--- config.mk ---
export PLATFORM = asap7
export DESIGN_NAME = riscv_soft_bypass_ctrl_flat
export DESIGN_NICKNAME = d
export VERILOG_FILES = /design/src/rtl/riscv_soft_bypass_ctrl_pkg.sv /design/src/rtl/riscv_soft_bypass_ctrl_if.sv /design/src/rtl/riscv_soft_hazard_match.sv /design/src/rtl/riscv_soft_bypass_ctrl.sv /design/src/flat_wrapper.sv
export SDC_FILE = /design/constraint.sdc
export NUM_CORES = 1
export LEC_CHECK = 0
export BUFFER_PORTS_ARGS = -buffer_cell BUFx2_ASAP7_75t_R
export CORE_ASPECT_RATIO = 1.1
export CORE_UTILIZATION = 50
export CORNER = BC
export CTS_CLUSTER_DIAMETER = 40
export DETAILED_ROUTE_END_ITERATION = 16
export HOLD_SLACK_MARGIN = 12.0
export PLACE_DENSITY_LB_ADDON = 0.25
export SKIP_CTS_REPAIR_TIMING = 1
export SYNTH_ARGS = -nofsm -noshare
export SYNTH_HDL_FRONTEND = slang
export SYNTH_SLANG_ARGS = --single-unit
--- constraint.sdc ---
# times in ps, capacitances in fF
create_clock -name clk -period 335 [get_ports clk]
set_input_delay 50.25 -clock clk [delete_from_list [all_inputs] [get_ports clk]]
set_output_delay 50.25 -clock clk [all_outputs]
set_load 5 [all_outputs]
--- src/rtl/riscv_soft_bypass_ctrl_pkg.sv ---
// Shared encodings for the ALU source / bypass controls.
// Holds ALU_SRC_*, BYP_SRC_* and the default register index width.
package riscv_soft_bypass_ctrl_pkg;

   localparam int REG_ADDR_W = 5;

   typedef enum logic [1:0] {
      ALU_SRC_IMM  = 2'd0,
      ALU_SRC_PC   = 2'd1,
      ALU_SRC_REG  = 2'd2,
      ALU_SRC_ZERO = 2'd3
   } alu_src_e;

   typedef enum logic {
      BYP_SRC_M = 1'b0,
      BYP_SRC_W = 1'b1
   } byp_src_e;

endpackage

--- src/rtl/riscv_soft_bypass_ctrl_if.sv ---
// Decode-side request bundle and X-stage control results.
// master: decoder/pipeline side; slave: bypass controller.
interface riscv_soft_bypass_ctrl_if #(
   parameter int REG_ADDR_W =
      riscv_soft_bypass_ctrl_pkg::REG_ADDR_W
);

   logic                  d_valid;
   logic [REG_ADDR_W-1:0] d_rs1;
   logic [REG_ADDR_W-1:0] d_rs2;
   logic [1:0]            d_sel_a;
   logic [1:0]            d_sel_b;
   logic                  d_wen;
   logic [REG_ADDR_W-1:0] d_rd;
   logic                  d_is_load;
   logic                  d_is_md;
   logic                  flush;

   logic                  stall;
   logic                  x_valid;
   logic                  x_hold;
   logic [1:0]            alu_sel_a;
   logic [1:0]            alu_sel_b;
   logic                  fwd_a;
   logic                  fwd_b;
   logic                  byp_src_a;
   logic                  byp_src_b;

   modport master (
      output d_valid, d_rs1, d_rs2,
      output d_sel_a, d_sel_b,
      output d_wen, d_rd,
      output d_is_load, d_is_md, flush,
      input  stall, x_valid, x_hold,
      input  alu_sel_a, alu_sel_b,
      input  fwd_a, fwd_b,
      input  byp_src_a, byp_src_b
   );

   modport slave (
      input  d_valid, d_rs1, d_rs2,
      input  d_sel_a, d_sel_b,
      input  d_wen, d_rd,
      input  d_is_load, d_is_md, flush,
      output stall, x_valid, x_hold,
      output alu_sel_a, alu_sel_b,
      output fwd_a, fwd_b,
      output byp_src_a, byp_src_b
   );

endinterface

--- src/rtl/riscv_soft_hazard_match.sv ---
// Per-operand hazard match: load-use detect, forward enable, bypass source.
// Ports: sel/rs (operand in D), X and M producer records; load_use/fwd/src out.
module riscv_soft_hazard_match
   import riscv_soft_bypass_ctrl_pkg::*;
#(
   parameter int REG_ADDR_W =
      riscv_soft_bypass_ctrl_pkg::REG_ADDR_W
) (
   input  logic [1:0]            sel,
   input  logic [REG_ADDR_W-1:0] rs,
   input  logic                  x_valid,
   input  logic                  x_wen,
   input  logic                  x_is_load,
   input  logic [REG_ADDR_W-1:0] x_rd,
   input  logic                  m_valid,
   input  logic                  m_wen,
   input  logic [REG_ADDR_W-1:0] m_rd,
   output logic                  load_use,
   output logic                  fwd,
   output logic                  src
);

   logic use_reg;
   logic hit_x;
   logic hit_m;

   // x0 is hardwired, and non-REG selects never read rs
   assign use_reg = (sel == ALU_SRC_REG)
                  && (rs != '0);

   assign hit_x = use_reg && x_valid && x_wen
                && (x_rd == rs);
   assign hit_m = use_reg && m_valid && m_wen
                && (m_rd == rs);

   assign load_use = hit_x && x_is_load;

   // youngest producer wins; W needs nothing
   // since the regfile is write-through
   always_comb begin
      fwd = 1'b0;
      src = BYP_SRC_M;
      if (hit_x && !x_is_load) begin
         fwd = 1'b1;
         src = BYP_SRC_M;
      end else if (hit_m) begin
         fwd = 1'b1;
         src = BYP_SRC_W;
      end
   end

endmodule

--- src/rtl/riscv_soft_bypass_ctrl.sv ---
// Bypass/hazard controller for the two ALU source muxes (D, X, M, W).
// Ports: clk, reset (async, active-high), bus (slave: D request, X controls).
module riscv_soft_bypass_ctrl
   import riscv_soft_bypass_ctrl_pkg::*;
#(
   parameter int REG_ADDR_W =
      riscv_soft_bypass_ctrl_pkg::REG_ADDR_W,
   parameter int MD_LATENCY = 4
) (
   input  logic                    clk,
   input  logic                    reset,
   riscv_soft_bypass_ctrl_if.slave bus
);

   localparam int CNT_W = $clog2(MD_LATENCY) + 1;
   localparam logic [CNT_W-1:0] MD_INIT =
      CNT_W'(MD_LATENCY - 1);

   // producer records; W is not tracked because a
   // W-stage producer is served by the write-through regfile
   logic                  x_vld;
   logic                  x_wen;
   logic [REG_ADDR_W-1:0] x_rd;
   logic                  x_ld;
   logic                  m_vld;
   logic                  m_wen;
   logic [REG_ADDR_W-1:0] m_rd;

   logic [CNT_W-1:0]      md_cnt;

   logic [1:0]            sel_a_q;
   logic [1:0]            sel_b_q;
   logic                  fwd_a_q;
   logic                  fwd_b_q;
   logic                  byp_a_q;
   logic                  byp_b_q;

   logic                  lu_a;
   logic                  lu_b;
   logic                  fwd_a_d;
   logic                  fwd_b_d;
   logic                  src_a_d;
   logic                  src_b_d;
   logic                  md_busy;
   logic                  load_use;
   logic                  stall;
   logic                  d_fire;

   riscv_soft_hazard_match #(
      .REG_ADDR_W (REG_ADDR_W)
   ) u_match_a (
      .sel       (bus.d_sel_a),
      .rs        (bus.d_rs1),
      .x_valid   (x_vld),
      .x_wen     (x_wen),
      .x_is_load (x_ld),
      .x_rd      (x_rd),
      .m_valid   (m_vld),
      .m_wen     (m_wen),
      .m_rd      (m_rd),
      .load_use  (lu_a),
      .fwd       (fwd_a_d),
      .src       (src_a_d)
   );

   riscv_soft_hazard_match #(
      .REG_ADDR_W (REG_ADDR_W)
   ) u_match_b (
      .sel       (bus.d_sel_b),
      .rs        (bus.d_rs2),
      .x_valid   (x_vld),
      .x_wen     (x_wen),
      .x_is_load (x_ld),
      .x_rd      (x_rd),
      .m_valid   (m_vld),
      .m_wen     (m_wen),
      .m_rd      (m_rd),
      .load_use  (lu_b),
      .fwd       (fwd_b_d),
      .src       (src_b_d)
   );

   assign md_busy  = (md_cnt != '0);
   assign load_use = lu_a | lu_b;

   assign stall  = bus.d_valid
                 & (load_use | md_busy)
                 & ~bus.flush;
   assign d_fire = bus.d_valid
                 & ~stall
                 & ~bus.flush;

   always_ff @(posedge clk or posedge reset) begin
      if (reset) begin
         x_vld   <= 1'b0;
         x_wen   <= 1'b0;
         x_rd    <= '0;
         x_ld    <= 1'b0;
         m_vld   <= 1'b0;
         m_wen   <= 1'b0;
         m_rd    <= '0;
         md_cnt  <= '0;
         sel_a_q <= ALU_SRC_ZERO;
         sel_b_q <= ALU_SRC_ZERO;
         fwd_a_q <= 1'b0;
         fwd_b_q <= 1'b0;
         byp_a_q <= BYP_SRC_M;
         byp_b_q <= BYP_SRC_M;
      end else begin
         // a held md op has not finished, so it
         // never reaches M until the hold ends
         m_vld <= x_vld & ~md_busy;
         m_wen <= x_wen;
         m_rd  <= x_rd;

         if (bus.flush || (!md_busy && !d_fire)) begin
            x_vld   <= 1'b0;
            x_wen   <= 1'b0;
            x_ld    <= 1'b0;
            md_cnt  <= '0;
            sel_a_q <= ALU_SRC_ZERO;
            sel_b_q <= ALU_SRC_ZERO;
            fwd_a_q <= 1'b0;
            fwd_b_q <= 1'b0;
            byp_a_q <= BYP_SRC_M;
            byp_b_q <= BYP_SRC_M;
         end else if (md_busy) begin
            md_cnt <= md_cnt - CNT_W'(1);
         end else begin
            x_vld   <= 1'b1;
            x_wen   <= bus.d_wen;
            x_rd    <= bus.d_rd;
            x_ld    <= bus.d_is_load;
            md_cnt  <= bus.d_is_md ? MD_INIT : '0;
            sel_a_q <= bus.d_sel_a;
            sel_b_q <= bus.d_sel_b;
            fwd_a_q <= fwd_a_d;
            fwd_b_q <= fwd_b_d;
            byp_a_q <= src_a_d;
            byp_b_q <= src_b_d;
         end
      end
   end

   assign bus.stall     = stall;
   assign bus.x_hold    = md_busy;
   assign bus.x_valid   = x_vld;
   assign bus.alu_sel_a = sel_a_q;
   assign bus.alu_sel_b = sel_b_q;
   assign bus.fwd_a     = fwd_a_q;
   assign bus.fwd_b     = fwd_b_q;
   assign bus.byp_src_a = byp_a_q;
   assign bus.byp_src_b = byp_b_q;

endmodule

--- src/flat_wrapper.sv ---
// flat-port wrapper written by rule: the top's interface ports become plain ports
module riscv_soft_bypass_ctrl_flat import riscv_soft_bypass_ctrl_pkg::*;
#(
   parameter int REG_ADDR_W =
      riscv_soft_bypass_ctrl_pkg::REG_ADDR_W,
   parameter int MD_LATENCY = 4
)
  (clk, reset, bus_d_valid, bus_d_rs1, bus_d_rs2, bus_d_sel_a, bus_d_sel_b, bus_d_wen, bus_d_rd, bus_d_is_load, bus_d_is_md, bus_flush, bus_stall, bus_x_valid, bus_x_hold, bus_alu_sel_a, bus_alu_sel_b, bus_fwd_a, bus_fwd_b, bus_byp_src_a, bus_byp_src_b);
  riscv_soft_bypass_ctrl_if #(.REG_ADDR_W(REG_ADDR_W)) bus_i ();
  input  logic clk;
  input  logic reset;
  input wire logic [$bits(bus_i.d_valid)-1:0] bus_d_valid;
  input wire logic [$bits(bus_i.d_rs1)-1:0] bus_d_rs1;
  input wire logic [$bits(bus_i.d_rs2)-1:0] bus_d_rs2;
  input wire logic [$bits(bus_i.d_sel_a)-1:0] bus_d_sel_a;
  input wire logic [$bits(bus_i.d_sel_b)-1:0] bus_d_sel_b;
  input wire logic [$bits(bus_i.d_wen)-1:0] bus_d_wen;
  input wire logic [$bits(bus_i.d_rd)-1:0] bus_d_rd;
  input wire logic [$bits(bus_i.d_is_load)-1:0] bus_d_is_load;
  input wire logic [$bits(bus_i.d_is_md)-1:0] bus_d_is_md;
  input wire logic [$bits(bus_i.flush)-1:0] bus_flush;
  output wire logic [$bits(bus_i.stall)-1:0] bus_stall;
  output wire logic [$bits(bus_i.x_valid)-1:0] bus_x_valid;
  output wire logic [$bits(bus_i.x_hold)-1:0] bus_x_hold;
  output wire logic [$bits(bus_i.alu_sel_a)-1:0] bus_alu_sel_a;
  output wire logic [$bits(bus_i.alu_sel_b)-1:0] bus_alu_sel_b;
  output wire logic [$bits(bus_i.fwd_a)-1:0] bus_fwd_a;
  output wire logic [$bits(bus_i.fwd_b)-1:0] bus_fwd_b;
  output wire logic [$bits(bus_i.byp_src_a)-1:0] bus_byp_src_a;
  output wire logic [$bits(bus_i.byp_src_b)-1:0] bus_byp_src_b;
  assign bus_i.d_valid = bus_d_valid;
  assign bus_i.d_rs1 = bus_d_rs1;
  assign bus_i.d_rs2 = bus_d_rs2;
  assign bus_i.d_sel_a = bus_d_sel_a;
  assign bus_i.d_sel_b = bus_d_sel_b;
  assign bus_i.d_wen = bus_d_wen;
  assign bus_i.d_rd = bus_d_rd;
  assign bus_i.d_is_load = bus_d_is_load;
  assign bus_i.d_is_md = bus_d_is_md;
  assign bus_i.flush = bus_flush;
  assign bus_stall = bus_i.stall;
  assign bus_x_valid = bus_i.x_valid;
  assign bus_x_hold = bus_i.x_hold;
  assign bus_alu_sel_a = bus_i.alu_sel_a;
  assign bus_alu_sel_b = bus_i.alu_sel_b;
  assign bus_fwd_a = bus_i.fwd_a;
  assign bus_fwd_b = bus_i.fwd_b;
  assign bus_byp_src_a = bus_i.byp_src_a;
  assign bus_byp_src_b = bus_i.byp_src_b;
  riscv_soft_bypass_ctrl #(.REG_ADDR_W(REG_ADDR_W), .MD_LATENCY(MD_LATENCY)) u_core (.clk(clk), .reset(reset), .bus(bus_i));
endmodule
--- asap7_excerpts/config.mk ---
# Some lines of asap7/config.mk
# The design's config.mk overrides what is set with ?=.
export DONT_USE_CELLS          = *x1p*_ASAP7* *xp*_ASAP7*
export DONT_USE_CELLS          += SDF* ICG*
export PLACE_DENSITY ?= 0.60
export MIN_ROUTING_LAYER       ?= M2
export MIN_CLK_ROUTING_LAYER   ?= M4
export MAX_ROUTING_LAYER       ?= M7
--- asap7_excerpts/tech.lef ---
# Some lines of asap7/lef/asap7_tech_1x_201209.lef
LAYER M1
  TYPE ROUTING ;
  DIRECTION VERTICAL ;
  PITCH 0.036 ;
  WIDTH 0.018 ;
END M1
LAYER M2
  TYPE ROUTING ;
  DIRECTION HORIZONTAL ;
  WIDTH 0.018 ;
  PITCH 0.045 0.036 ;
END M2
LAYER M3
  TYPE ROUTING ;
  DIRECTION VERTICAL ;
  PITCH 0.036 ;
  WIDTH 0.018 ;
END M3
LAYER M4
  TYPE ROUTING ;
  DIRECTION HORIZONTAL ;
  PITCH 0.048 ;
  WIDTH 0.024 ;
END M4
LAYER M5
  TYPE ROUTING ;
  DIRECTION VERTICAL ;
  PITCH 0.048 ;
  WIDTH 0.024 ;
END M5
LAYER M6
  TYPE ROUTING ;
  DIRECTION HORIZONTAL ;
  PITCH 0.064 ;
  WIDTH 0.032 ;
END M6
LAYER M7
  TYPE ROUTING ;
  DIRECTION VERTICAL ;
  PITCH 0.064 ;
  WIDTH 0.032 ;
  TYPE ROUTING ;
  DIRECTION VERTICAL ;
END M7
# Some lines of asap7/lef/asap7sc7p5t_28_R_1x_220121a.lef
SITE asap7sc7p5t
  CLASS CORE ;
  SIZE 0.054 BY 0.270 ;
END asap7sc7p5t
--- asap7_excerpts/setRC.tcl ---
# Some lines of asap7/setRC.tcl
# Resistance in kohm and capacitance in fF, per um of wire. Final timing uses extracted values instead.
set_layer_rc -layer M2 -resistance 4.62311E-02 -capacitance 1.84542E-01
set_layer_rc -layer M3 -resistance 3.63251E-02 -capacitance 1.53955E-01
set_layer_rc -layer M4 -resistance 2.03083E-02 -capacitance 1.89434E-01
set_layer_rc -layer M5 -resistance 1.93005E-02 -capacitance 1.71593E-01
set_layer_rc -layer M6 -resistance 1.18619E-02 -capacitance 1.76146E-01
set_layer_rc -layer M7 -resistance 1.25311E-02 -capacitance 1.47030E-01
set_wire_rc -signal -resistance 3.23151E-02 -capacitance 1.73323E-01
set_wire_rc -clock -resistance 5.13971E-02 -capacitance 1.44549E-01
--- asap7_excerpts/cells.lib ---
/* Excerpt of the cell library that the flow read, with its values unchanged. Cells: for some kinds
   of gate, the type with the most total area after synthesis (run 1). It also covers part of the
   worst setup path after layout (run 1). Delay tables are given for some arcs of that path, cut to
   the rows and columns near its slews and loads. The other tables are samples, cut to their first
   index points. All files have the units and conditions of the first. Other cells, attributes and
   tables are omitted. */
/* asap7/lib/NLDM/asap7sc7p5t_AO_RVT_FF_nldm_211120.lib.gz */
library (asap7sc7p5t_AO_RVT_FF_nldm_211120) {
  delay_model : table_lookup;
  capacitive_load_unit (1,ff);
  leakage_power_unit : "1pW";
  time_unit : "1ps";
  voltage_unit : "1V";
  nom_temperature : 0;
  nom_voltage : 0.77;
  operating_conditions (PVT_0P77V_0C) {
    process : 1;
    temperature : 0;
    voltage : 0.77;
  }
  lu_table_template (delay_template_7x7_x1) {
    variable_1 : input_net_transition;
    variable_2 : total_output_net_capacitance;
  }
  cell (AOI21x1_ASAP7_75t_R) {
    area : 0.11664;
    pin (Y) {
      direction : output;
      function : "(!A1 * !B) + (!A2 * !B)";
      max_capacitance : 23.04;
      timing () {
        related_pin : "A2";
        timing_sense : negative_unate;
        timing_type : combinational;
        cell_rise (delay_template_7x7_x1) {
          index_1 ("10, 20");
          index_2 ("0.36, 0.72");
          values ( \
            "7.76555, 8.77546", \
            "9.39493, 10.5845" \
          );
        }
      }
    }
    pin (A1) {
      direction : input;
      capacitance : 1.23979;
    }
    pin (A2) {
      direction : input;
      capacitance : 1.08977;
    }
    pin (B) {
      direction : input;
      capacitance : 1.24162;
    }
  }
  cell (AOI221x1_ASAP7_75t_R) {
    area : 0.20412;
    leakage_power () {
      value : 61.2019;
    }
    pin (Y) {
      direction : output;
      function : "(!A1 * !B1 * !C) + (!A1 * !B2 * !C) + (!A2 * !B1 * !C) + (!A2 * !B2 * !C)";
      max_capacitance : 46.08;
    }
    pin (A1) {
      direction : input;
      capacitance : 0.975663;
    }
    pin (A2) {
      direction : input;
      capacitance : 0.929709;
    }
    pin (B1) {
      direction : input;
      capacitance : 0.978058;
    }
    pin (B2) {
      direction : input;
      capacitance : 0.937198;
    }
    pin (C) {
      direction : input;
      capacitance : 0.953341;
    }
  }
}
/* asap7/lib/NLDM/asap7sc7p5t_INVBUF_RVT_FF_nldm_220122.lib.gz */
library (asap7sc7p5t_INVBUF_RVT_FF_nldm_211120) {
  lu_table_template (delay_template_7x7_x1) {
    variable_1 : input_net_transition;
    variable_2 : total_output_net_capacitance;
  }
  cell (BUFx2_ASAP7_75t_R) {
    area : 0.0729;
    pin (Y) {
      direction : output;
      function : "A";
      max_capacitance : 92.16;
      timing () {
        related_pin : "A";
        timing_sense : positive_unate;
        timing_type : combinational;
        cell_rise (delay_template_7x7_x1) {
          index_1 ("10, 20");
          index_2 ("2.88, 5.76");
          values ( \
            "16.6819, 20.7855", \
            "19.4002, 23.4934" \
          );
        }
      }
    }
    pin (A) {
      direction : input;
      capacitance : 0.577042;
    }
  }
  cell (INVx1_ASAP7_75t_R) {
    area : 0.04374;
    leakage_power () {
      value : 32.6162;
    }
    pin (Y) {
      direction : output;
      function : "!A";
      max_capacitance : 46.08;
    }
    pin (A) {
      direction : input;
      capacitance : 0.683716;
    }
  }
}
/* asap7/lib/NLDM/asap7sc7p5t_OA_RVT_FF_nldm_211120.lib.gz */
library (asap7sc7p5t_OA_RVT_FF_nldm_211120) {
  lu_table_template (delay_template_7x7_x1) {
    variable_1 : input_net_transition;
    variable_2 : total_output_net_capacitance;
  }
  cell (OA211x2_ASAP7_75t_R) {
    area : 0.11664;
    leakage_power () {
      value : 109.87;
    }
    pin (Y) {
      direction : output;
      function : "(A1 * B * C) + (A2 * B * C)";
      max_capacitance : 92.16;
    }
    pin (A1) {
      direction : input;
      capacitance : 0.541166;
    }
    pin (A2) {
      direction : input;
      capacitance : 0.570419;
    }
    pin (B) {
      direction : input;
      capacitance : 0.437017;
    }
    pin (C) {
      direction : input;
      capacitance : 0.447261;
    }
  }
  cell (OAI21x1_ASAP7_75t_R) {
    area : 0.11664;
    pin (Y) {
      direction : output;
      function : "(!A1 * !A2) + (!B)";
      max_capacitance : 46.08;
      timing () {
        related_pin : "A1";
        timing_sense : negative_unate;
        timing_type : combinational;
        cell_fall (delay_template_7x7_x1) {
          index_1 ("40, 80");
          index_2 ("1.44, 2.88");
          values ( \
            "11.4134, 15.4485", \
            "13.7112, 18.9404" \
          );
        }
      }
    }
    pin (A1) {
      direction : input;
      capacitance : 1.23921;
    }
    pin (A2) {
      direction : input;
      capacitance : 1.07892;
    }
    pin (B) {
      direction : input;
      capacitance : 1.37889;
    }
  }
}
/* asap7/lib/NLDM/asap7sc7p5t_SIMPLE_RVT_FF_nldm_211120.lib.gz */
library (asap7sc7p5t_SIMPLE_RVT_FF_nldm_250407) {
  lu_table_template (delay_template_7x7) {
    variable_1 : input_net_transition;
    variable_2 : total_output_net_capacitance;
  }
  power_lut_template (power_template_7x7) {
    variable_1 : input_transition_time;
    variable_2 : total_output_net_capacitance;
  }
  cell (AND4x1_ASAP7_75t_R) {
    area : 0.10206;
    pin (Y) {
      direction : output;
      function : "(A * B * C * D)";
      max_capacitance : 46.08;
      timing () {
        related_pin : "B";
        timing_sense : positive_unate;
        timing_type : combinational;
        cell_rise (delay_template_7x7) {
          index_1 ("5, 10, 20, 40");
          index_2 ("0.72, 1.44, 2.88, 5.76, 11.52, 23.04");
          values ( \
            "20.3351, 23.2283, 28.0631, 36.4554, 51.9949, 82.307", \
            "21.2481, 24.134, 28.9659, 37.358, 52.9047, 83.2212", \
            "23.2168, 26.0965, 30.9288, 39.3194, 54.8652, 85.2012", \
            "26.3191, 29.2817, 34.2178, 42.7747, 58.3775, 88.7442" \
          );
        }
      }
    }
    pin (A) {
      direction : input;
      capacitance : 0.65759;
    }
    pin (B) {
      direction : input;
      capacitance : 0.613859;
    }
    pin (C) {
      direction : input;
      capacitance : 0.612111;
    }
    pin (D) {
      direction : input;
      capacitance : 0.630056;
    }
  }
  cell (XOR2x2_ASAP7_75t_R) {
    area : 0.16038;
    cell_leakage_power : 157.72;
    leakage_power () {
      value : 157.72;
    }
    pin (Y) {
      direction : output;
      function : "(A * !B) + (!A * B)";
      max_capacitance : 92.16;
      timing () {
        related_pin : "B";
        timing_sense : non_unate;
        timing_type : combinational;
        cell_rise (delay_template_7x7) {
          index_1 ("20, 40, 80");
          index_2 ("1.44, 2.88");
          values ( \
            "28.3523, 30.9757", \
            "32.7811, 35.3928", \
            "39.2371, 41.8523" \
          );
        }
      }
      internal_power () {
        related_pin : "B";
        rise_power (power_template_7x7) {
          index_1 ("5, 10");
          index_2 ("1.44, 2.88, 5.76");
          values ( \
            "1.3127, 1.32641, 1.34903", \
            "1.30027, 1.31675, 1.33465" \
          );
        }
      }
    }
    pin (A) {
      direction : input;
      capacitance : 0.995826;
    }
    pin (B) {
      direction : input;
      capacitance : 1.08174;
    }
  }
}
/* asap7/lib/NLDM/asap7sc7p5t_SEQ_RVT_FF_nldm_220123.lib */
library (asap7sc7p5t_SEQ_RVT_FF_nldm_220123) {
  lu_table_template (delay_template_7x7) {
    variable_1 : input_net_transition;
    variable_2 : total_output_net_capacitance;
  }
  power_lut_template (passive_power_template_7x1) {
    variable_1 : input_transition_time;
  }
  cell (DFFASRHQNx1_ASAP7_75t_R) {
    area : 0.37908;
    leakage_power () {
      value : 190.671;
    }
    pin (QN) {
      direction : output;
      function : "IQN";
      max_capacitance : 46.08;
      timing () {
        related_pin : "CLK";
        timing_sense : non_unate;
        timing_type : rising_edge;
        cell_rise (delay_template_7x7) {
          index_1 ("10, 20, 40");
          index_2 ("2.88, 5.76, 11.52");
          values ( \
            "47.8334, 57.5094, 74.0094", \
            "50.5411, 60.2201, 76.7139", \
            "54.4694, 64.1477, 80.6348" \
          );
        }
      }
    }
    pin (CLK) {
      direction : input;
      capacitance : 0.503152;
      internal_power () {
        when : "(!D * !RESETN * !SETN * !QN)";
        rise_power (passive_power_template_7x1) {
          index_1 ("5, 10, 20");
          values ( \
            "0.3345, 0.32966, 0.324972" \
          );
        }
      }
    }
    pin (D) {
      direction : input;
      capacitance : 0.623429;
    }
    pin (RESETN) {
      direction : input;
      capacitance : 0.802909;
    }
    pin (SETN) {
      direction : input;
      capacitance : 1.16446;
    }
    ff (IQN,IQNN) {
      clear : "!SETN";
      clocked_on : "CLK";
      next_state : "!D";
      preset : "!RESETN";
    }
  }
}
# Yosys cells after proc, flatten, opt, wreduce, memory -nomap -nowiden
# Cells that the tools add are included.
# word_totals
in_bits	26
wordCells	87
ff_bits	26
# classes
n_reduce_logical	27
bitwise_logic	11
add_sub_neg	1
mux	27
eq_ne	7
# op_table
cell	n
== test 5 bit	4
two-way mux 1 bit	20
logical AND 1 bit	19
two-way mux 2 bit	5
nonzero test 5 bit	2
two-way mux 3 bit	2
AND 1 bit	5
== test 2 bit, second input constant	2
NOT 1 bit	4
logical NOT 1 bit	3
nonzero test 3 bit	1
subtractor 3 x 1 -> 3 bit, second input constant	1
!= test 2 bit, second input constant	1
bitwise OR 1 bit	2
AND reduction 2 bit	1
logical OR 1 bit	1

# Longest topological paths before layout
# Gate-level depths: netlist (run 1).
# depth
word_depth	18
ltp_mapped	8
depth_no_buf	5

# Modules after synthesis
# From an unflattened synthesis (run 1), not the netlist that was laid out.
# hier_totals
hier_cells	145
hier_area_um2	21.914
# modules_own_cells
mod	area_per_inst_um2	n_inst	cells_each
riscv_soft_bypass_ctrl	16.169	1	99
riscv_soft_hazard_match	2.872	2	23

# Worst setup path before layout (run 1)
# No wires, ideal clock.
# synth_timing
path_type	register to output
startpoint	register u_core.x_rd[4]
endpoint	output port bus_stall
path_stages_with_launch	8
t_arrival_ps	195.7
path_slack_ps	89.0
cell_sequence	DFFASRHQNx1 > XOR2x2 > AND4x1 > AND4x1 > BUFx6f > OAI21x1 > BUFx6f > AOI21x1
# synth_via
elab_chain_len	7
# synth_lines
item	line	text
start, declared	riscv_soft_bypass_ctrl.sv:23	logic [REG_ADDR_W-1:0] x_rd;
start signal, assigned	riscv_soft_bypass_ctrl.sv:132	x_rd <= bus.d_rd;
== test 5 bit	riscv_soft_hazard_match.sv:32	&& (x_rd == rs);
logical AND 1 bit	riscv_soft_hazard_match.sv:32	
logical AND 1 bit	riscv_soft_hazard_match.sv:36	assign load_use = hit_x && x_is_load;
bitwise OR 1 bit (*)	riscv_soft_bypass_ctrl.sv:84	assign load_use = lu_a | lu_b;
bitwise OR 1 bit (*)	riscv_soft_bypass_ctrl.sv:87	& (load_use | md_busy)
AND 1 bit (*)	riscv_soft_bypass_ctrl.sv:87	
AND 1 bit (*)	riscv_soft_bypass_ctrl.sv:88	& ~bus.flush;
end, declared	flat_wrapper.sv:22	output wire logic [$bits(bus_i.stall)-1:0] bus_stall;
# Every way passes the cells marked *; elsewhere a longest branch is shown, timed or not.

# Worst setup path after layout (run 1)
# Ends and elaborated chain as after synthesis.

# The excerpt's cells in the synthesized netlist (run 1)
# synth_cell_usage
cell	n	area_um2
DFFASRHQNx1	26	9.856
XOR2x2	15	2.406
AOI221x1	5	1.021
INVx1	21	0.919
OA211x2	7	0.816
AND4x1	7	0.714
BUFx2	2	0.146
AOI21x1	1	0.117
OAI21x1	1	0.117
types not in the excerpt (23)	55	6.371
total	140	22.482

# Slew, load and delay along the final worst setup path (run 1)
# With extracted wires. A load is pins plus wire; the timer also models wire resistance, so a delay can differ from the table's value at that load.
# layout_launch
path_type	register to output
launch_clock_arrival_ps	36.9
# layout_arcs
cell	pins	edge_in_out	wire_delay_in_ps	in_slew_ps	output_load_fF	cell_delay_ps	out_arrival_ps
DFFASRHQNx1	CLK->QN	rise->rise	0.0	31.2	6.17	63.2	100.1
XOR2x2	B->Y	rise->rise	1.0	47.3	0.85	32.9	134.0
AND4x1	B->Y	rise->rise	0.0	7.8	0.90	21.5	155.6
AND4x1	B->Y	rise->rise	0.1	11.4	7.76	42.3	198.0
OAI21x1	A1->Y	rise->fall	1.9	53.6	1.95	13.7	213.6
AOI21x1	A2->Y	fall->rise	0.2	19.0	0.62	10.1	223.8
BUFx2	A->Y	rise->rise	0.0	13.9	5.24	20.7	244.6
# layout_capture
t_arrival_ps	245.3
required_ps	284.8
path_slack_ps	39.5

==> results of run 1 <==
==> cell usage in the layout, fill, tap and decap left out <==
cell         count
NOR2x1           9
AND5x1           3
OA33x2           3
INVx2            1
AOI21x1          1
AND4x1           7
DFFASRHQNx1     26
BUFx8            1
BUFx2           39
XNOR2x2          1
AOI22x1          1
AND2x2           2
XOR2x1           5
AO32x1           5
AOI221x1         5
OA21x2           1
INVx1           21
NAND3x1          1
AOI211x1         3
TIEHIx1         26
AO22x1           1
AO21x1           3
NAND2x1          2
OAI21x1          1
XOR2x2          15
OA211x2          7
OR5x1            2
AO22x2           1
BUFx3            1
AND3x1           5
OR2x2            1
==> metal layers <==
layer | global-route usage | share of wire | up-vias
M1 | - | - | 584
M2 | 0.154 | 0.33 | 858
M3 | 0.168 | 0.52 | 99
M4 | 0.0264 | 0.10 | 29
M5 | 0.0293 | 0.053 | 0
M6 | 0 | 0 | 0
M7 | 0 | 0 | -
==> critical path: stages, from the launching register on <==
cell and delay, ps:
DFFASRHQNx1 63, XOR2x2 33, AND4x1 22, AND4x1 42, OAI21x1 14, AOI21x1 10
BUFx2 21
==> logic make-up after synthesis <==
group / after synthesis
other cells: 1
buf+inv: 28
compound gates: 32
xor+xnor: 21
simple gates: 32
flops: 26
==> per-stage QoR <==
step | setup WS (ps) | util | instances | total power [mW] | cell area (sq um)
finish | 39.5 | 0.645 | 250 | 0.440 | 27.5
global route | 34.0 | 0.645 | 250 | 0.451 | 27.5
CTS | 41.6 | 0.645 | 250 | 0.440 | 27.5
detailed placement | 84.7 | 0.636 | 246 | 0.381 | 27.1
global placement | 85.7 | 0.636 | 246 | 0.376 | 27.1
floorplan | 89.0 | - | 165 | 0.351 | 23.6
==> state kept, by name, summed over array words and instances (netlist names) <==
| name | cells |
|---|---|
| u_core.bus.alu_sel_b | 2 |
| u_core.m_wen | 1 |
| u_core.bus.x_valid | 1 |
| u_core.m_rd | 5 |
| u_core.bus.fwd_b | 1 |
| u_core.m_vld | 1 |
| u_core.x_ld | 1 |
| u_core.bus.alu_sel_a | 2 |
| u_core.bus.fwd_a | 1 |
| u_core.x_rd | 5 |
| u_core.bus.byp_src_b | 1 |
| u_core.bus.byp_src_a | 1 |
| u_core.x_wen | 1 |
| u_core.md_cnt | 3 |
==> how the worst min path moves through the flow <==
stage,endpoint,cells after the start,start
floorplan,u_core.md_cnt[2],1,u_core.md_cnt[2]
global placement,u_core.md_cnt[2],1,u_core.md_cnt[2]
detailed placement,u_core.md_cnt[2],1,u_core.md_cnt[2]
CTS,u_core.md_cnt[2],2,bus_flush
global route,u_core.md_cnt[2],2,bus_flush
finish,u_core.md_cnt[2],2,bus_flush
==> layout make-up <==
class / instances / area, sq um
flip-flops and latches: 26 / 9.86
tie cells: 26 / 1.14
repair buffers: 37 / 2.71
well taps: 50 / 1.46
multi-input cells: 85 / 11.0
fillers: 230 / 15.1
inverters: 22 / 0.977
clock buffers: 4 / 0.394
==> power breakdown <==
group          switching (mW)  internal, mW  total [mW]
sequential             0.0448         0.147       0.192
combinational          0.0819         0.105       0.187
clock                  0.0350        0.0258      0.0607
total                   0.162         0.278       0.440
==> flow_metrics.env, run 1 <==
export IMPL_viasPerCell=6.28
export IMPL_worstPathArrival_ps=245
export IMPL_cp_endpoint="bus_stall"
export IMPL_finalNetCount=227
export IMPL_post_synth_cell_area_avg_sq_um=0.161
export IMPL_syn_area_sq_um=22.5
export IMPL_diodes=0
export IMPL_reg2regPathDepth=6
export IMPL_cts_tree="built"
export IMPL_vias=1570
export IMPL_regToRegStartpoint="u_core.x_rd[4]"
export IMPL_drt_m2_wl_um=150
export IMPL_timing_final_hold_violations=0
export IMPL_synth_most_common_cell="DFFASRHQNx1"
export IMPL_ctsLongestPathBuffers=2
export IMPL_r2r_end="u_core.md_cnt[1]"
export IMPL_synthAdderAreaFrac=0
export IMPL_cts_htree_levels=1
export IMPL_synth_compound_area_share=0.196
export IMPL_grt_util_all_layers=0.0778
export IMPL_setup_worst_path_start_class="flip-flop"
export IMPL_ys_types=32
export IMPL_insertion_delay_ps=37
export IMPL_ys_seq_area_frac=0.438
export IMPL_critPathRequiredTime_ps=285
export IMPL_synthToLayoutAreaGrowth_pct=22.3
export IMPL_grt_overflow=0
export IMPL_worst_pin_slew_ps=167
export IMPL_tns_ps=0
export IMPL_row_count=25
export IMPL_die_width_um=8.39
export IMPL_synthSimpleGateAreaFrac=0.139
export IMPL_synth_common_cells="DFFASRHQNx1, INVx1, XOR2x2, NOR2x1"
export IMPL_drtPass1Iterations=2
export IMPL_finalSetupViolations=0
export IMPL_drt_wirelength_per_cell_um=1.82
export IMPL_hold_path_class="input port to flip-flop"
export IMPL_synthCells=140
export IMPL_grt_pass1_vias=1655
export IMPL_crit_path_end_kind="output pin"
export IMPL_routed_wl_m3_um=235
export IMPL_core_sq_um=42.6
export IMPL_min_period_ps=296
export IMPL_wl_m4_um=46
export IMPL_drtIter0Drc=19
export IMPL_synth_xor_area_frac=0.153
export IMPL_rsz0062_at_grt="false"
export IMPL_globalplace_congestion=0.523
export IMPL_yosysTopAreaCell="DFFASRHQNx1"
export IMPL_ys_ff_latch=26
export IMPL_leakage_nw=13.5
export IMPL_outcome="finished clean"
export IMPL_root_buffer="BUFx2"
export IMPL_cts_sinks=26
export IMPL_drive_gt1_frac=0.365
export IMPL_skew_ps=3.06
export IMPL_grt_pass1_wl_um=736
export IMPL_io_pins=37
export IMPL_synth_comb_area_leader="compound AO/OA/AOI/OAI gates"
export IMPL_cts_buffers=3
export IMPL_holdWs_ps=22.7
export IMPL_clk_pin_slew_ps=32
export IMPL_crit_start="u_core.x_rd[4]"
export IMPL_place_detailed_hpwl_um=361
export IMPL_synth_ff_type="DFFASRHQNx1"
export IMPL_ys_warn_count=1
export IMPL_fin_crit_sh=0.882
export IMPL_maxSlewHeadroom=0.479
export IMPL_synth_area_leaders="DFFASRHQNx1, XOR2x2, AOI221x1"
export IMPL_powerDensity_nw_per_um2=16000
export IMPL_port_buffers=36
export IMPL_synth_top_cell_area_share=0.438
export IMPL_ir_drop_v=0.00321
export IMPL_grt_max_degree=27
export IMPL_slew_violations=0
export IMPL_r2r_slack_ps=102
export IMPL_start_util=0.527
export IMPL_synthArstFlopShare=1.00
export IMPL_max_cap_violations=0
export IMPL_fmax_mhz=3380
export IMPL_final_antenna_net_count=0
export IMPL_worstPathMaxFanout=9
export IMPL_die_h_um=9.03
export IMPL_drt_total_wl_um=455
export IMPL_drc_errors=0
export IMPL_worst_setup_path_type="flip-flop to output pin"
export IMPL_dieArea_sq_um=75.8
No activity file was read; power rests on OpenSTA's default activity.
==> run 2: changes to the inputs <==
--- a/config.mk
+++ b/config.mk
@@ -5,6 +5,7 @@
 export SDC_FILE = /design/constraint.sdc
 export NUM_CORES = 1
 export LEC_CHECK = 0
+export ABC_AREA = 1
 export BUFFER_PORTS_ARGS = -buffer_cell BUFx2_ASAP7_75t_R
 export CORE_ASPECT_RATIO = 1.1
 export CORE_UTILIZATION = 50
==> run 2 against run 1 <==
Final cell count grew 28%. Largest power group is now combinational logic. Clock skew up 0.99 ps. Critical path depth is 3 higher. Largest cell class unchanged. Register-to-register slack worse by 3 ps. Routed wire length is 0.66% lower.
==> flow_metrics.env, run 2 <==
export IMPL_outcome="finished clean"
export IMPL_insertion_delay_ps=38
export IMPL_drt_m2_wl_um=168
export IMPL_post_place_ws_ps=95.7
export IMPL_viasPerCell=5.55
export IMPL_synth_ff_type="DFFASRHQNx1"
export IMPL_layout_common_cells="BUFx2, INVx1, NOR2x1, NAND2x1"
export IMPL_fmax_mhz=3640
export IMPL_top_regs="u_core.m_rd (5), u_core.x_rd (5), u_core.md_cnt (3)"
export IMPL_die_width_um=9.04
export IMPL_powerDensity_nw_per_um2=14200
export IMPL_root_buffer="BUFx2"
export IMPL_reg2regPathDepth=8
export IMPL_cts_tree="built"
export IMPL_pwr_share_clk=0.111
export IMPL_setup_worst_path_start_class="flip-flop"
export IMPL_hold_path_class="input port to flip-flop"
export IMPL_finalNetCount=292
export IMPL_drtIter0Drc=33
export IMPL_port_buffers=36
export IMPL_layout_setup_ws_ps=60.1
export IMPL_power_switching_uw=204
export IMPL_worst_pin_slew_ps=169
export IMPL_ys_ff_latch=26
export IMPL_crit_path_end_kind="output pin"
export IMPL_drc_errors=0
export IMPL_regToRegStartpoint="u_core.x_rd[2]"
export IMPL_globalplace_congestion=0.534
export IMPL_wl_m4_um=39
export IMPL_fin_total_pwr_uw=461
export IMPL_holdWs_ps=19.2
export IMPL_ir_drop_v=0.00252
export IMPL_worst_setup_path_type="flip-flop to output pin"
export IMPL_finalSetupViolations=0
export IMPL_drt_wirelength_per_cell_um=1.41
export IMPL_grt_max_degree=27
export IMPL_final_antenna_net_count=0
export IMPL_grt_overflow=0
export IMPL_whs_path_depth=3
export IMPL_r2r_slack_ps=99
export IMPL_drtPass1Iterations=3
export IMPL_min_period_ps=275
export IMPL_cts_buffers=3
export IMPL_ys_seq_area_frac=0.361
export IMPL_p_int_uw=257
export IMPL_dieArea_sq_um=88.1
export IMPL_skew_ps=4.05
export IMPL_worstPathArrival_ps=225
export IMPL_io_pins=37
export IMPL_worstPathMaxFanout=4
export IMPL_synth_top_cell_area_share=0.361
export IMPL_stdcell_count=321
export IMPL_timing_final_hold_violations=0
export IMPL_grt_pass1_wl_um=760
export IMPL_clk_pin_slew_ps=34
export IMPL_critPathRequiredTime_ps=285
export IMPL_max_cap_violations=0
export IMPL_drive_gt1_frac=0.283
export IMPL_final_common_cell="BUFx2"
export IMPL_cts_htree_levels=1
export IMPL_slew_violations=0
export IMPL_cts_sinks=26
export IMPL_ctsLongestPathBuffers=2
export IMPL_synthCells=204
export IMPL_grt_util_all_layers=0.0678
export IMPL_ys_warn_count=1
export IMPL_vias=1782
export IMPL_synth_area_leaders="DFFASRHQNx1, NAND2x1, NOR2x1"
export IMPL_min_to="u_core.x_wen"
export IMPL_core_sq_um=52.7
export IMPL_rsz0062_at_grt="false"
export IMPL_leakage_nw=16.4
export IMPL_tns_ps=0
export IMPL_drt_total_wl_um=452
export IMPL_maxSlewHeadroom=0.473
export IMPL_grt_pass1_vias=1758
export IMPL_synthToLayoutAreaGrowth_pct=18.8
export IMPL_synthArstFlopShare=1.00
export IMPL_syn_area_sq_um=27.3
export IMPL_pwr_share_comb=0.534
export IMPL_post_synth_cell_area_avg_sq_um=0.134
export IMPL_placedCellCount=317
export IMPL_place_detailed_hpwl_um=378
export IMPL_start_util=0.518
export IMPL_row_count=28
export IMPL_synth_most_common_cell="INVx1"
export IMPL_ys_types=24
export IMPL_yosysTopAreaCell="DFFASRHQNx1"
export IMPL_diodes=0
export IMPL_fin_crit_sh=0.821
export IMPL_hold_start="bus_d_wen"
export IMPL_synth_common_cells="INVx1, NAND2x1, NOR2x1, DFFASRHQNx1, OAI21x1"
export IMPL_r2r_end="u_core.bus.fwd_b"
export IMPL_die_h_um=9.74
export IMPL_power_frac_seq=0.355
export IMPL_routed_wl_m3_um=226
export IMPL_swShare=0.443
==> run 2: cell families (layout without fill, tap and decap cells) <==
| logic type | count (synthesis) | in the layout | share of synthesized area |
|---|---|---|---|
| simple gates | 86 | 86 | 0.321 |
| flops | 26 | 26 | 0.361 |
| other cells | 1 | 26 | 0.00160 |
| buf+inv | 44 | 80 | 0.0850 |
| xor+xnor | 19 | 19 | 0.112 |
| compound gates | 28 | 28 | 0.118 |
==> run 2: stage by stage <==
step                 util  instance area (sq um)
global route        0.615                   32.4
CTS                 0.615                   32.4
floorplan               -                   28.4
global placement    0.610                   32.1
detailed placement  0.610                   32.1
finish              0.615                   32.4
==> run 2: power by group through the flow <==
| stage | clock network (mW) | registers, mW | logic [mW] |
|---|---|---|---|
| after CTS | 0.0526 | 0.164 | 0.248 |
| after floorplan | 0 | 0.160 | 0.222 |
| after global routing | 0.0560 | 0.166 | 0.258 |
| after global placement | 0 | 0.167 | 0.245 |
| after detailed placement | 0 | 0.167 | 0.247 |
| final | 0.0512 | 0.164 | 0.246 |
==> run 2: area by class of cell <==
cell class / instances / area, sq um
well taps: 56 / 1.63
inverters: 39 / 1.72
repair buffers: 37 / 2.71
flip-flops and latches: 26 / 9.86
tie cells: 26 / 1.14
clock buffers: 3 / 0.219
fillers: 311 / 20.3
multi-input cells: 133 / 15.0
clock inverters: 1 / 0.0729
==> run 2: how the worst max path moves through the flow <==
| stage | end | cells after the start | startpoint | slack (ps) |
|---|---|---|---|---|
| 2_1_floorplan | u_core.bus.byp_src_a | 9 | bus_d_rs1[4] | 121 |
| 3_3_place_gp | u_core.bus.byp_src_a | 11 | bus_d_rs2[4] | 97 |
| 3_5_place_dp | u_core.bus.byp_src_b | 10 | bus_d_rs1[0] | 96 |
| 4_1_cts | bus_stall | 9 | u_core.x_rd[4] | 58 |
| 5_1_grt | bus_stall | 9 | u_core.x_rd[4] | 48 |
| 6_report | bus_stall | 9 | u_core.x_rd[4] | 60 |
==> run 2: metal layers <==
layer  part of all wire  vias to the layer above  track usage
M1                    -                      713            -
M7                    0                        -            0
M6                    0                        0            0
M4                0.086                       20       0.0246
M3                 0.50                       77        0.136
M2                 0.37                      972        0.148
M5                0.038                        0       0.0219
==> run 2: critical path, cell delays in order (launching register included) <==
cell and delay [ps]:
DFFASRHQNx1 60, INVx2 16, NAND2x1 13, INVx1 13, NOR2x1 12, NAND2x1 11, NOR3x1 11, OAI21x1 18
AOI21x1 9, BUFx2 21
